`src/rtl/fir_seq_mac_if.sv`:
```
// Sample/coefficient bus between the sample source and the sequential FIR.
// Master drives strobes and coefficient writes; slave returns the filtered sample.
interface fir_seq_mac_if #(
    parameter int unsigned DATA_W = 16,
    parameter int unsigned COEF_W = 16,
    parameter int unsigned TAPS   = 8
);
    localparam int unsigned AW = $clog2(TAPS);

    logic                     start_i;
    logic signed [DATA_W-1:0] data_i;
    logic [1:0]               mode_i;
    logic                     coef_we_i;
    logic [AW-1:0]            coef_addr_i;
    logic signed [COEF_W-1:0] coef_i;
    logic signed [DATA_W-1:0] data_o;
    logic                     valid_o;
    logic                     busy_o;
    logic                     sat_o;
    logic                     overrun_o;

    modport master (
        output start_i, data_i, mode_i, coef_we_i, coef_addr_i, coef_i,
        input  data_o, valid_o, busy_o, sat_o, overrun_o
    );

    modport slave (
        input  start_i, data_i, mode_i, coef_we_i, coef_addr_i, coef_i,
        output data_o, valid_o, busy_o, sat_o, overrun_o
    );
endinterface

```
`src/rtl/fir_seq_mac.sv`:
```
// N-tap signed FIR with one time-shared multiplier; a MAC sequencer walks all taps per sample.
// Zero / bypass / filter output modes, round-half-up and saturation on the filtered result.
module fir_seq_mac #(
    parameter int unsigned DATA_W = 16,
    parameter int unsigned COEF_W = 16,
    parameter int unsigned TAPS   = 8,
    parameter int unsigned FRAC   = 15,
    parameter int unsigned ACC_W  = 40
) (
    input  logic          clk_i,
    input  logic          reset_ni,
    fir_seq_mac_if.slave  bus
);
    localparam int unsigned AW     = $clog2(TAPS);
    localparam int unsigned PROD_W = DATA_W + COEF_W;
    localparam logic [AW-1:0] LAST_K = AW'(TAPS - 1);
    localparam logic signed [ACC_W-1:0] RND_V = ACC_W'(1) << (FRAC - 1);
    localparam logic signed [ACC_W-1:0] MAX_V = ACC_W'((64'sd1 <<< (DATA_W - 1)) - 64'sd1);
    localparam logic signed [ACC_W-1:0] MIN_V = ~MAX_V;

    typedef enum logic [1:0] {
        S_IDLE,
        S_LOAD,
        S_MAC,
        S_OUT
    } state_t;

    state_t                   state_q;
    logic signed [DATA_W-1:0] hist_q [TAPS];
    logic signed [COEF_W-1:0] coef_q [TAPS];
    logic [AW-1:0]            wp_q;
    logic [AW-1:0]            k_q;
    logic signed [ACC_W-1:0]  acc_q;
    logic [1:0]               mode_q;
    logic signed [DATA_W-1:0] x_q;
    logic signed [DATA_W-1:0] res_q;
    logic                     res_sat_q;
    logic                     res_vld_q;
    logic signed [DATA_W-1:0] data_o_q;
    logic                     valid_o_q;
    logic                     busy_o_q;
    logic                     sat_o_q;
    logic                     overrun_o_q;

    logic [AW-1:0]            rd_idx_d;
    logic signed [PROD_W-1:0] prod_d;
    logic signed [ACC_W-1:0]  acc_d;
    logic signed [ACC_W-1:0]  rnd_d;
    logic signed [DATA_W-1:0] res_d;
    logic                     res_sat_d;

    // x[n-k] lives at (wp - k) mod TAPS
    always_comb begin
        if (wp_q >= k_q) begin
            rd_idx_d = wp_q - k_q;
        end else begin
            rd_idx_d = AW'(32'(wp_q) + TAPS - 32'(k_q));
        end
    end

    always_comb begin
        prod_d = PROD_W'(hist_q[rd_idx_d]) * PROD_W'(coef_q[k_q]);
        acc_d  = acc_q + ACC_W'(prod_d);
        rnd_d  = (acc_q + RND_V) >>> FRAC;
    end

    // Result select with clamping in filter mode only
    always_comb begin
        res_d     = '0;
        res_sat_d = 1'b0;
        if (mode_q[1]) begin
            if (rnd_d > MAX_V) begin
                res_d     = MAX_V[DATA_W-1:0];
                res_sat_d = 1'b1;
            end else if (rnd_d < MIN_V) begin
                res_d     = MIN_V[DATA_W-1:0];
                res_sat_d = 1'b1;
            end else begin
                res_d     = rnd_d[DATA_W-1:0];
            end
        end else if (mode_q[0]) begin
            res_d = x_q;
        end
    end

    always_ff @(posedge clk_i) begin
        if (!reset_ni) begin
            state_q     <= S_IDLE;
            for (int i = 0; i < int'(TAPS); i++) begin
                hist_q[i] <= '0;
                coef_q[i] <= '0;
            end
            wp_q        <= '0;
            k_q         <= '0;
            acc_q       <= '0;
            mode_q      <= '0;
            x_q         <= '0;
            res_q       <= '0;
            res_sat_q   <= 1'b0;
            res_vld_q   <= 1'b0;
            data_o_q    <= '0;
            valid_o_q   <= 1'b0;
            busy_o_q    <= 1'b0;
            sat_o_q     <= 1'b0;
            overrun_o_q <= 1'b0;
        end else begin
            valid_o_q <= 1'b0;
            res_vld_q <= 1'b0;

            if (bus.start_i && busy_o_q) begin
                overrun_o_q <= 1'b1;
            end
            if (bus.coef_we_i && !busy_o_q && (32'(bus.coef_addr_i) < TAPS)) begin
                coef_q[bus.coef_addr_i] <= bus.coef_i;
            end

            // Output register stage behind the rounding/saturation logic
            if (res_vld_q) begin
                data_o_q  <= res_q;
                sat_o_q   <= res_sat_q;
                valid_o_q <= 1'b1;
            end

            case (state_q)
                S_IDLE: begin
                    if (bus.start_i) begin
                        hist_q[wp_q] <= bus.data_i;
                        x_q          <= bus.data_i;
                        mode_q       <= bus.mode_i;
                        busy_o_q     <= 1'b1;
                        state_q      <= S_LOAD;
                    end
                end
                S_LOAD: begin
                    acc_q   <= '0;
                    k_q     <= '0;
                    state_q <= mode_q[1] ? S_MAC : S_OUT;
                end
                S_MAC: begin
                    acc_q <= acc_d;
                    if (k_q == LAST_K) begin
                        state_q <= S_OUT;
                    end else begin
                        k_q <= k_q + AW'(1);
                    end
                end
                S_OUT: begin
                    res_q     <= res_d;
                    res_sat_q <= res_sat_d;
                    res_vld_q <= 1'b1;
                    wp_q      <= (wp_q == LAST_K) ? '0 : wp_q + AW'(1);
                    busy_o_q  <= 1'b0;
                    state_q   <= S_IDLE;
                end
                default: state_q <= S_IDLE;
            endcase
        end
    end

    assign bus.data_o    = data_o_q;
    assign bus.valid_o   = valid_o_q;
    assign bus.busy_o    = busy_o_q;
    assign bus.sat_o     = sat_o_q;
    assign bus.overrun_o = overrun_o_q;
endmodule

```
`src/flat_wrapper.sv`:
```
// flat-port wrapper written by rule: the top's interface ports become plain ports
module fir_seq_mac_flat 
#(
    parameter int unsigned DATA_W = 16,
    parameter int unsigned COEF_W = 16,
    parameter int unsigned TAPS   = 8,
    parameter int unsigned FRAC   = 15,
    parameter int unsigned ACC_W  = 40
)
  (clk_i, reset_ni, bus_start_i, bus_data_i, bus_mode_i, bus_coef_we_i, bus_coef_addr_i, bus_coef_i, bus_data_o, bus_valid_o, bus_busy_o, bus_sat_o, bus_overrun_o);
  fir_seq_mac_if #(.DATA_W(DATA_W), .COEF_W(COEF_W), .TAPS(TAPS)) bus_i ();
  input  logic clk_i;
  input  logic reset_ni;
  input wire logic [$bits(bus_i.start_i)-1:0] bus_start_i;
  input wire logic [$bits(bus_i.data_i)-1:0] bus_data_i;
  input wire logic [$bits(bus_i.mode_i)-1:0] bus_mode_i;
  input wire logic [$bits(bus_i.coef_we_i)-1:0] bus_coef_we_i;
  input wire logic [$bits(bus_i.coef_addr_i)-1:0] bus_coef_addr_i;
  input wire logic [$bits(bus_i.coef_i)-1:0] bus_coef_i;
  output wire logic [$bits(bus_i.data_o)-1:0] bus_data_o;
  output wire logic [$bits(bus_i.valid_o)-1:0] bus_valid_o;
  output wire logic [$bits(bus_i.busy_o)-1:0] bus_busy_o;
  output wire logic [$bits(bus_i.sat_o)-1:0] bus_sat_o;
  output wire logic [$bits(bus_i.overrun_o)-1:0] bus_overrun_o;
  assign bus_i.start_i = bus_start_i;
  assign bus_i.data_i = bus_data_i;
  assign bus_i.mode_i = bus_mode_i;
  assign bus_i.coef_we_i = bus_coef_we_i;
  assign bus_i.coef_addr_i = bus_coef_addr_i;
  assign bus_i.coef_i = bus_coef_i;
  assign bus_data_o = bus_i.data_o;
  assign bus_valid_o = bus_i.valid_o;
  assign bus_busy_o = bus_i.busy_o;
  assign bus_sat_o = bus_i.sat_o;
  assign bus_overrun_o = bus_i.overrun_o;
  fir_seq_mac #(.DATA_W(DATA_W), .COEF_W(COEF_W), .TAPS(TAPS), .FRAC(FRAC), .ACC_W(ACC_W)) u_core (.clk_i(clk_i), .reset_ni(reset_ni), .bus(bus_i));
endmodule
```
`config.mk`:
```
export PLATFORM = asap7
export DESIGN_NAME = fir_seq_mac_flat
export DESIGN_NICKNAME = d
export VERILOG_FILES = /design/src/rtl/fir_seq_mac_if.sv /design/src/rtl/fir_seq_mac.sv /design/src/flat_wrapper.sv
export SDC_FILE = /design/constraint.sdc
export NUM_CORES = 2
export LEC_CHECK = 0
export ABC_AREA = 1
export BUFFER_PORTS_ARGS = -buffer_cell BUFx2_ASAP7_75t_R
export CORE_MARGIN = 1.2
export CORE_UTILIZATION = 58
export CORNER = TC
export DETAILED_ROUTE_END_ITERATION = 10
export PLACE_DENSITY = 0.84
export SYNTH_ARGS = -nofsm -noshare
export SYNTH_HDL_FRONTEND = slang
export SYNTH_SLANG_ARGS = --single-unit
```
`constraint.sdc`:
```
# times in ps, capacitances in fF
create_clock -name clk_i -period 2120 [get_ports clk_i]
set_input_delay 212 -clock clk_i [delete_from_list [all_inputs] [get_ports clk_i]]
set_output_delay 212 -clock clk_i [all_outputs]
set_load 5 [all_outputs]
```
# After elaboration in Yosys (flattened, before gate mapping)
# Memories as Yosys holds them, arrays and structs flattened. A register that Yosys moved wholly into a read port is not among the register bits.
# Cells that the tools add are included.
# totals
mem_bits_rw	256
regBits	104
mem_count	2
wordCells	83
output_inout_bits	20
# classes
eq_ne	8
addsub	7
reduce_logical	12
muxes	36
mul	1
n_lt_le_gt_ge	3
# mem_list
name	words	width	rd	rd_ports_with_merged_regs	write_ports	line_no	source
u_core.coef_q	8	16	1	1	8	fir_seq_mac.sv:30	logic signed [COEF_W-1:0] coef_q [TAPS];
u_core.hist_q	8	16	1	0	8	fir_seq_mac.sv:29	logic signed [DATA_W-1:0] hist_q [TAPS];
# ops
operator	n
$mux 16	6
$pmux 40 s2	1
$add 40x16->40 const B	1
$add 40x32->40	1
$mul 16x16->32	1
$reduce_or 16->1	2
$gt 25x16->1 const B	1
$lt 25x16->1 const B	1
$mux 3	7
$mux 1	17
$add 3x1->3 const B	3
$pmux 2 s4	1
$reduce_and 2->1	4
$eq 3x3->1 const B	2
$pmux 3 s2	1
$sub 3x3->3	2
$eq 2x2->1 const B	2
$mux 2	2
$ne 2x2->1 const B	2
$reduce_bool 2->1	2
$ge 3x3->1	1
$eq 2x1->1 const B	1
$logic_and 1x1->1	2
$logic_not 2->1	1
3 further kinds	3

# Depth between registers and ports, before layout
# depth
depth_word	7
depth_mapped	39
mapped_depth_nobuf	35

# Least setup slack after synthesis
# Ideal clock, no wire load.
# synth_path
kind	register to register
start	register u_core.wp_q[0]
end	register u_core.acc_q[39]
n_path_buf	2
period_less_slack_ps	1217.0
stages_incl_launch_ff	31
arrival_ps	1195.5
setup_slack_ps	903.0
path_cell_list	DFFHQNx1 -> INVx1 -> NOR2x1 -> FAx1 -> BUFx4f -> INVx1 -> AO21x1 -> AO21x1 -> AO21x2 -> NAND2x2 -> BUFx2 -> AND2x2 -> INVx1 -> XOR2x2 -> AO21x1 -> FAx1 -> FAx1 -> FAx1 -> INVx1 -> FAx1 -> XOR2x2 -> AO21x1 -> AO21x1 -> AO21x1 -> NAND3x1 -> NAND2x1 -> AOI21x1 -> INVx1 -> NAND2x1 -> NAND2x1 -> AOI21x1
# synth_between
elab_chain_cells	7
elab_cells_between_ends	9
classes_between	add/sub: 4; mul: 1; order compare: 1; mux: 2; memory: 1
# synth_rtl
item	line_no	source
start, declared	fir_seq_mac.sv:31	logic [AW-1:0] wp_q;
start signal, assigned	fir_seq_mac.sv:151	wp_q <= (wp_q == LAST_K) ? '0 : wp_q + AW'(1);
$add 3x1->3	fir_seq_mac.sv:57	rd_idx_d = AW'(32'(wp_q) + TAPS - 32'(k_q));
$sub 3x3->3	fir_seq_mac.sv:57	
$mux 3 *	fir_seq_mac.sv:54	if (wp_q >= k_q) begin
$mem_v2 8x16 *	-	
$mul 16x16->32 *	fir_seq_mac.sv:62	prod_d = PROD_W'(hist_q[rd_idx_d]) * PROD_W'(coef_q[k_q]);
$add 40x32->40 *	fir_seq_mac.sv:63	acc_d = acc_q + ACC_W'(prod_d);
$pmux 40 s2 *	fir_seq_mac.sv:124	case (state_q)
end signal, assigned	fir_seq_mac.sv:95	acc_q <= '0;
end signal, assigned	fir_seq_mac.sv:135	acc_q <= '0;
end signal, assigned	fir_seq_mac.sv:140	acc_q <= acc_d;
end, declared	fir_seq_mac.sv:33	logic signed [ACC_W-1:0] acc_q;
# Every way passes the cells marked *; elsewhere a longest branch is shown, timed or not.
# A chain may end at the register's enable or synchronous reset.

# Final worst setup path
# layout_path
start	register u_core.wp_q[0]
end	register u_core.acc_q[36]
# The elaborated chain is that of the path after synthesis.

==> key figures <==
Worst setup path
  • Slowest stage delay, CP: 211 ps
  • Critical path class: reg -> reg
  • CP startpoint kind: flop
  • Critical path arrival: 1553 ps
  • Flop2flop setup slack: 648 ps
  • Start point of the critical path: u_core.wp_q[0]$_SDFFE_PN0P_
  • Crit path capture type: flop
  • Worst Reg-to-Reg Cells: 30
  • Reg-to-Reg Start: u_core.wp_q[0]$_SDFFE_PN0P_
  • CP most frequent cell: AO21x1
  • CP endpoint: u_core.acc_q[36]$_SDFFE_PN0P_
  • Critical-path top delay cell: FAx1
  • CP max FO: 43
  • Worst r2r dst: u_core.acc_q[36]$_SDFFE_PN0P_
  • CP required: 2201 ps

Clocking
  • Root Buffer: BUFx8
  • Clk Latency, worst-skew pair: 98 ps
  • CTS Sinks: 363
  • Post-CTS Setup Inserts: 0
  • Total CTS buffers: 21
  • Htree depth: 1
  • CTS tree: built
  • CTS Hold Buffers Added: 0
  • CTS max path bufs: 3
  • Cells resized by post-CTS repair: 0
  • Clock transition at the registers of the reported paths: 20 ps

GRT
  • Global-route wire length before repair: 13.88 mm
  • GRT overflow: 0
  • Number of global-route vias before repair: 28040
  • Largest net degree at the start of global routing: 69
  • Total Routing Usage GR: 0.1198

Detailed routing
  • TritonRoute pass-1 iters: 4
  • Via density: 7.649
  • Routed Antenna Nets: 0
  • DR iter-0 viols: 799
  • Final wirelength: 8.732 mm
  • Vias after detailed routing: 29930
  • Routed length per instance: 2.232 um
  • DRC Markers: 0

Timing
  • Slew @ Worst Pin: 247.4 ps
  • # setup viols final: 0
  • Fmax: 679.4 MHz
  • Tcrit/Tclk final: 0.6943
  • Slew Limit Fails: 0
  • Layout Skew: 12.63 ps
  • Slew headroom: 0.2269
  • TNS Setup: 0 ps
  • RSZ-0062 raised after global routing: false
  • Crit path time final: 1472 ps
  • Hold Vio Cnt, Final: 0

Synth
  • #FFs+latches synth: 363
  • Synth warnings: 1
  • Post-synth net total: 4075
  • Synthesized area: 429.9 um2
  • Leading post-synthesis cells by cell area: DFFHQNx1, FAx1, INVx1
  • Yosys cell types: 46
  • Synth Instances: 3736
  • Post-synth top area share: 0.2462
  • Async SR Flop Fraction: 0
  • Largest area contributor in the netlist: DFFHQNx1
  • Ys flop type: DFFHQNx1
  • Post-Syn Area per Cell: 0.1151 um2
  • Seq/Total Area, Yosys: 0.2462

Power
  • Pwr/cell area: 2149 nW/um2
  • Peak VDD IR: 1.768 mV
  • Total power: 0.9366 mW
  • P_leak: 404.7 nW

Finish
  • Layout fillers: 3806
  • Antenna diodes: 0
  • Ratio of cells with drive above 1 in the final layout: 0.1805
  • Synthesis-to-finish area growth: 1.387%
  • Nets@finish: 3986
  • Sequential cell area: 105.9 um2
  • Area occupied by multi-input gates: 267.1 um2

Floorplanning
  • FP Rows: 100
  • # IOs: 61
  • Die ar.: 877.7 um2
  • Initial core utilization: 0.5862
  • Die span in x: 29.63 um
  • Core area: 733.4 um2
  • Die Height: 29.63 um

Placed design
  • GPL Wtd Cong: 0.5984
  • Port bufs: 60
  • Dpl hpwl: 6.589 mm

Run status
  • Status: complete, no violations

Min path
  • Hold Path Class: reg -> reg

Run
  • Max Cap Viol: 0
per-layer routing:
metal | track usage | vias to the layer above | wire length, um
M5 | 0.01827 | 0 | 207
M7 | 0 | - | 0
M6 | 0 | 0 | 0
M4 | 0.01678 | 158 | 1149
M1 | - | 11050 | -
M3 | 0.2664 | 2273 | 4641
M2 | 0.2764 | 16450 | 2733
per-stage QoR:
step                      instances  worst slack (ps)    util  area, um2  hold WS (ps)
after floorplan                3736             903.0       -      429.9         58.72
after global placement         3875             676.6  0.5823      427.1         62.29
after detailed placement       3875             649.0  0.5823      427.1         62.63
after CTS                      3913             644.0  0.5944      435.9         61.23
after global routing           3913             570.8  0.5944      435.9         63.65
final                          3913             648.1  0.5944      435.9         62.65
cells by family (layout without fill, tap and decap cells):
kind of cell	count (synthesis)	count (layout)	synth area share
AO/OA/AOI/OAI	1044	1044	0.2567
buffers and inverters	1115	1041	0.1324
XOR/XNOR	177	177	0.06620
adder cells (fa/ha/maj)	301	301	0.1424
AND/OR/NAND/NOR	736	736	0.1561
flip-flops	363	363	0.2462
worst min path at each step:
stage	startpoint	endpoint	slack, ps	cells past startpoint
2_1_floorplan	u_core.res_q[15]$_SDFFE_PN0P_	u_core.res_q[15]$_SDFFE_PN0P_	59	1
3_3_place_gp	u_core.hist_q[6][3]$_SDFFCE_PN0P_	u_core.hist_q[6][3]$_SDFFCE_PN0P_	62	2
3_5_place_dp	u_core.hist_q[6][3]$_SDFFCE_PN0P_	u_core.hist_q[6][3]$_SDFFCE_PN0P_	63	2
4_1_cts	u_core.x_q[3]$_SDFFE_PN0P_	u_core.res_q[3]$_SDFFE_PN0P_	61	3
5_1_grt	u_core.hist_q[6][3]$_SDFFCE_PN0P_	u_core.hist_q[6][3]$_SDFFCE_PN0P_	64	2
6_report	u_core.hist_q[6][3]$_SDFFCE_PN0P_	u_core.hist_q[6][3]$_SDFFCE_PN0P_	63	2
worst max-delay path: cells and delay by family, from the launching register on:
| family | cells | cell delay [ps] |
|---|---|---|
| xor+xnor | 3 | 129 |
| fa+ha+maj | 5 | 511 |
| buf+inv | 6 | 292 |
| flops | 1 | 73 |
| simple gates | 4 | 93 |
| compound gates | 12 | 327 |
state kept, by name (all words and copies together), names as in the netlist, 2 cells and up, named ones only:
| register | cells |
|---|---|
| u_core.acc_q | 40 |
| u_core.wp_q | 3 |
| u_core.res_q | 16 |
| u_core.x_q | 16 |
| u_core.hist_q | 128 |
| u_core.k_q | 3 |
| u_core.mode_q | 2 |
| u_core.state_q | 2 |
| u_core.coef_q | 128 |
| u_core.bus.data_o | 16 |
synth_stat cells (all sizes together), types with 2 or more instances:
master and n:
OA21 49, NAND2 205, OAI21 101, AOI22 7
AND2 234, XNOR2 13, AO32 251, NOR3 4
INV 922, OR4 2, AOI221 2, AND4 2
OR2 7, AO22 18, FA 298, AOI21 182
OA211 38, OR3 27, AND3 44, BUF 193
DFFHQN 363, NOR2 199, XOR2 164, AO21 393
NAND3 10, MAJ 3
power by group:
group	switching [mW]	total [mW]	internal, mW	leakage (nW)
logic	0.344	0.556	0.212	312
clock network	0.0749	0.153	0.0785	13.1
registers	0.00734	0.227	0.220	79.9
total	0.426	0.937	0.510	405
placed cells by master, fill, tap and decap left out, types with 160 or more instances in the layout:
cell type / instances
NAND2x1: 191
AO21x1: 391
FAx1: 298
XOR2x2: 160
AO32x1: 251
INVx1: 911
DFFHQNx1: 362
NOR2x1: 189
AOI21x1: 182
AND2x2: 231
area by class of cell:
type | count | area share
Multi-Input combinational cell | 2258 | 0.6129
Sequential cell | 363 | 0.2429
Inverter | 922 | 0.09295
Clock buffer | 29 | 0.01763
Tap cell | 251 | 0.01679
Timing Repair Buffer | 81 | 0.01425
Clock inverter | 9 | 0.002642
Power figures use the tool's default switching activity.
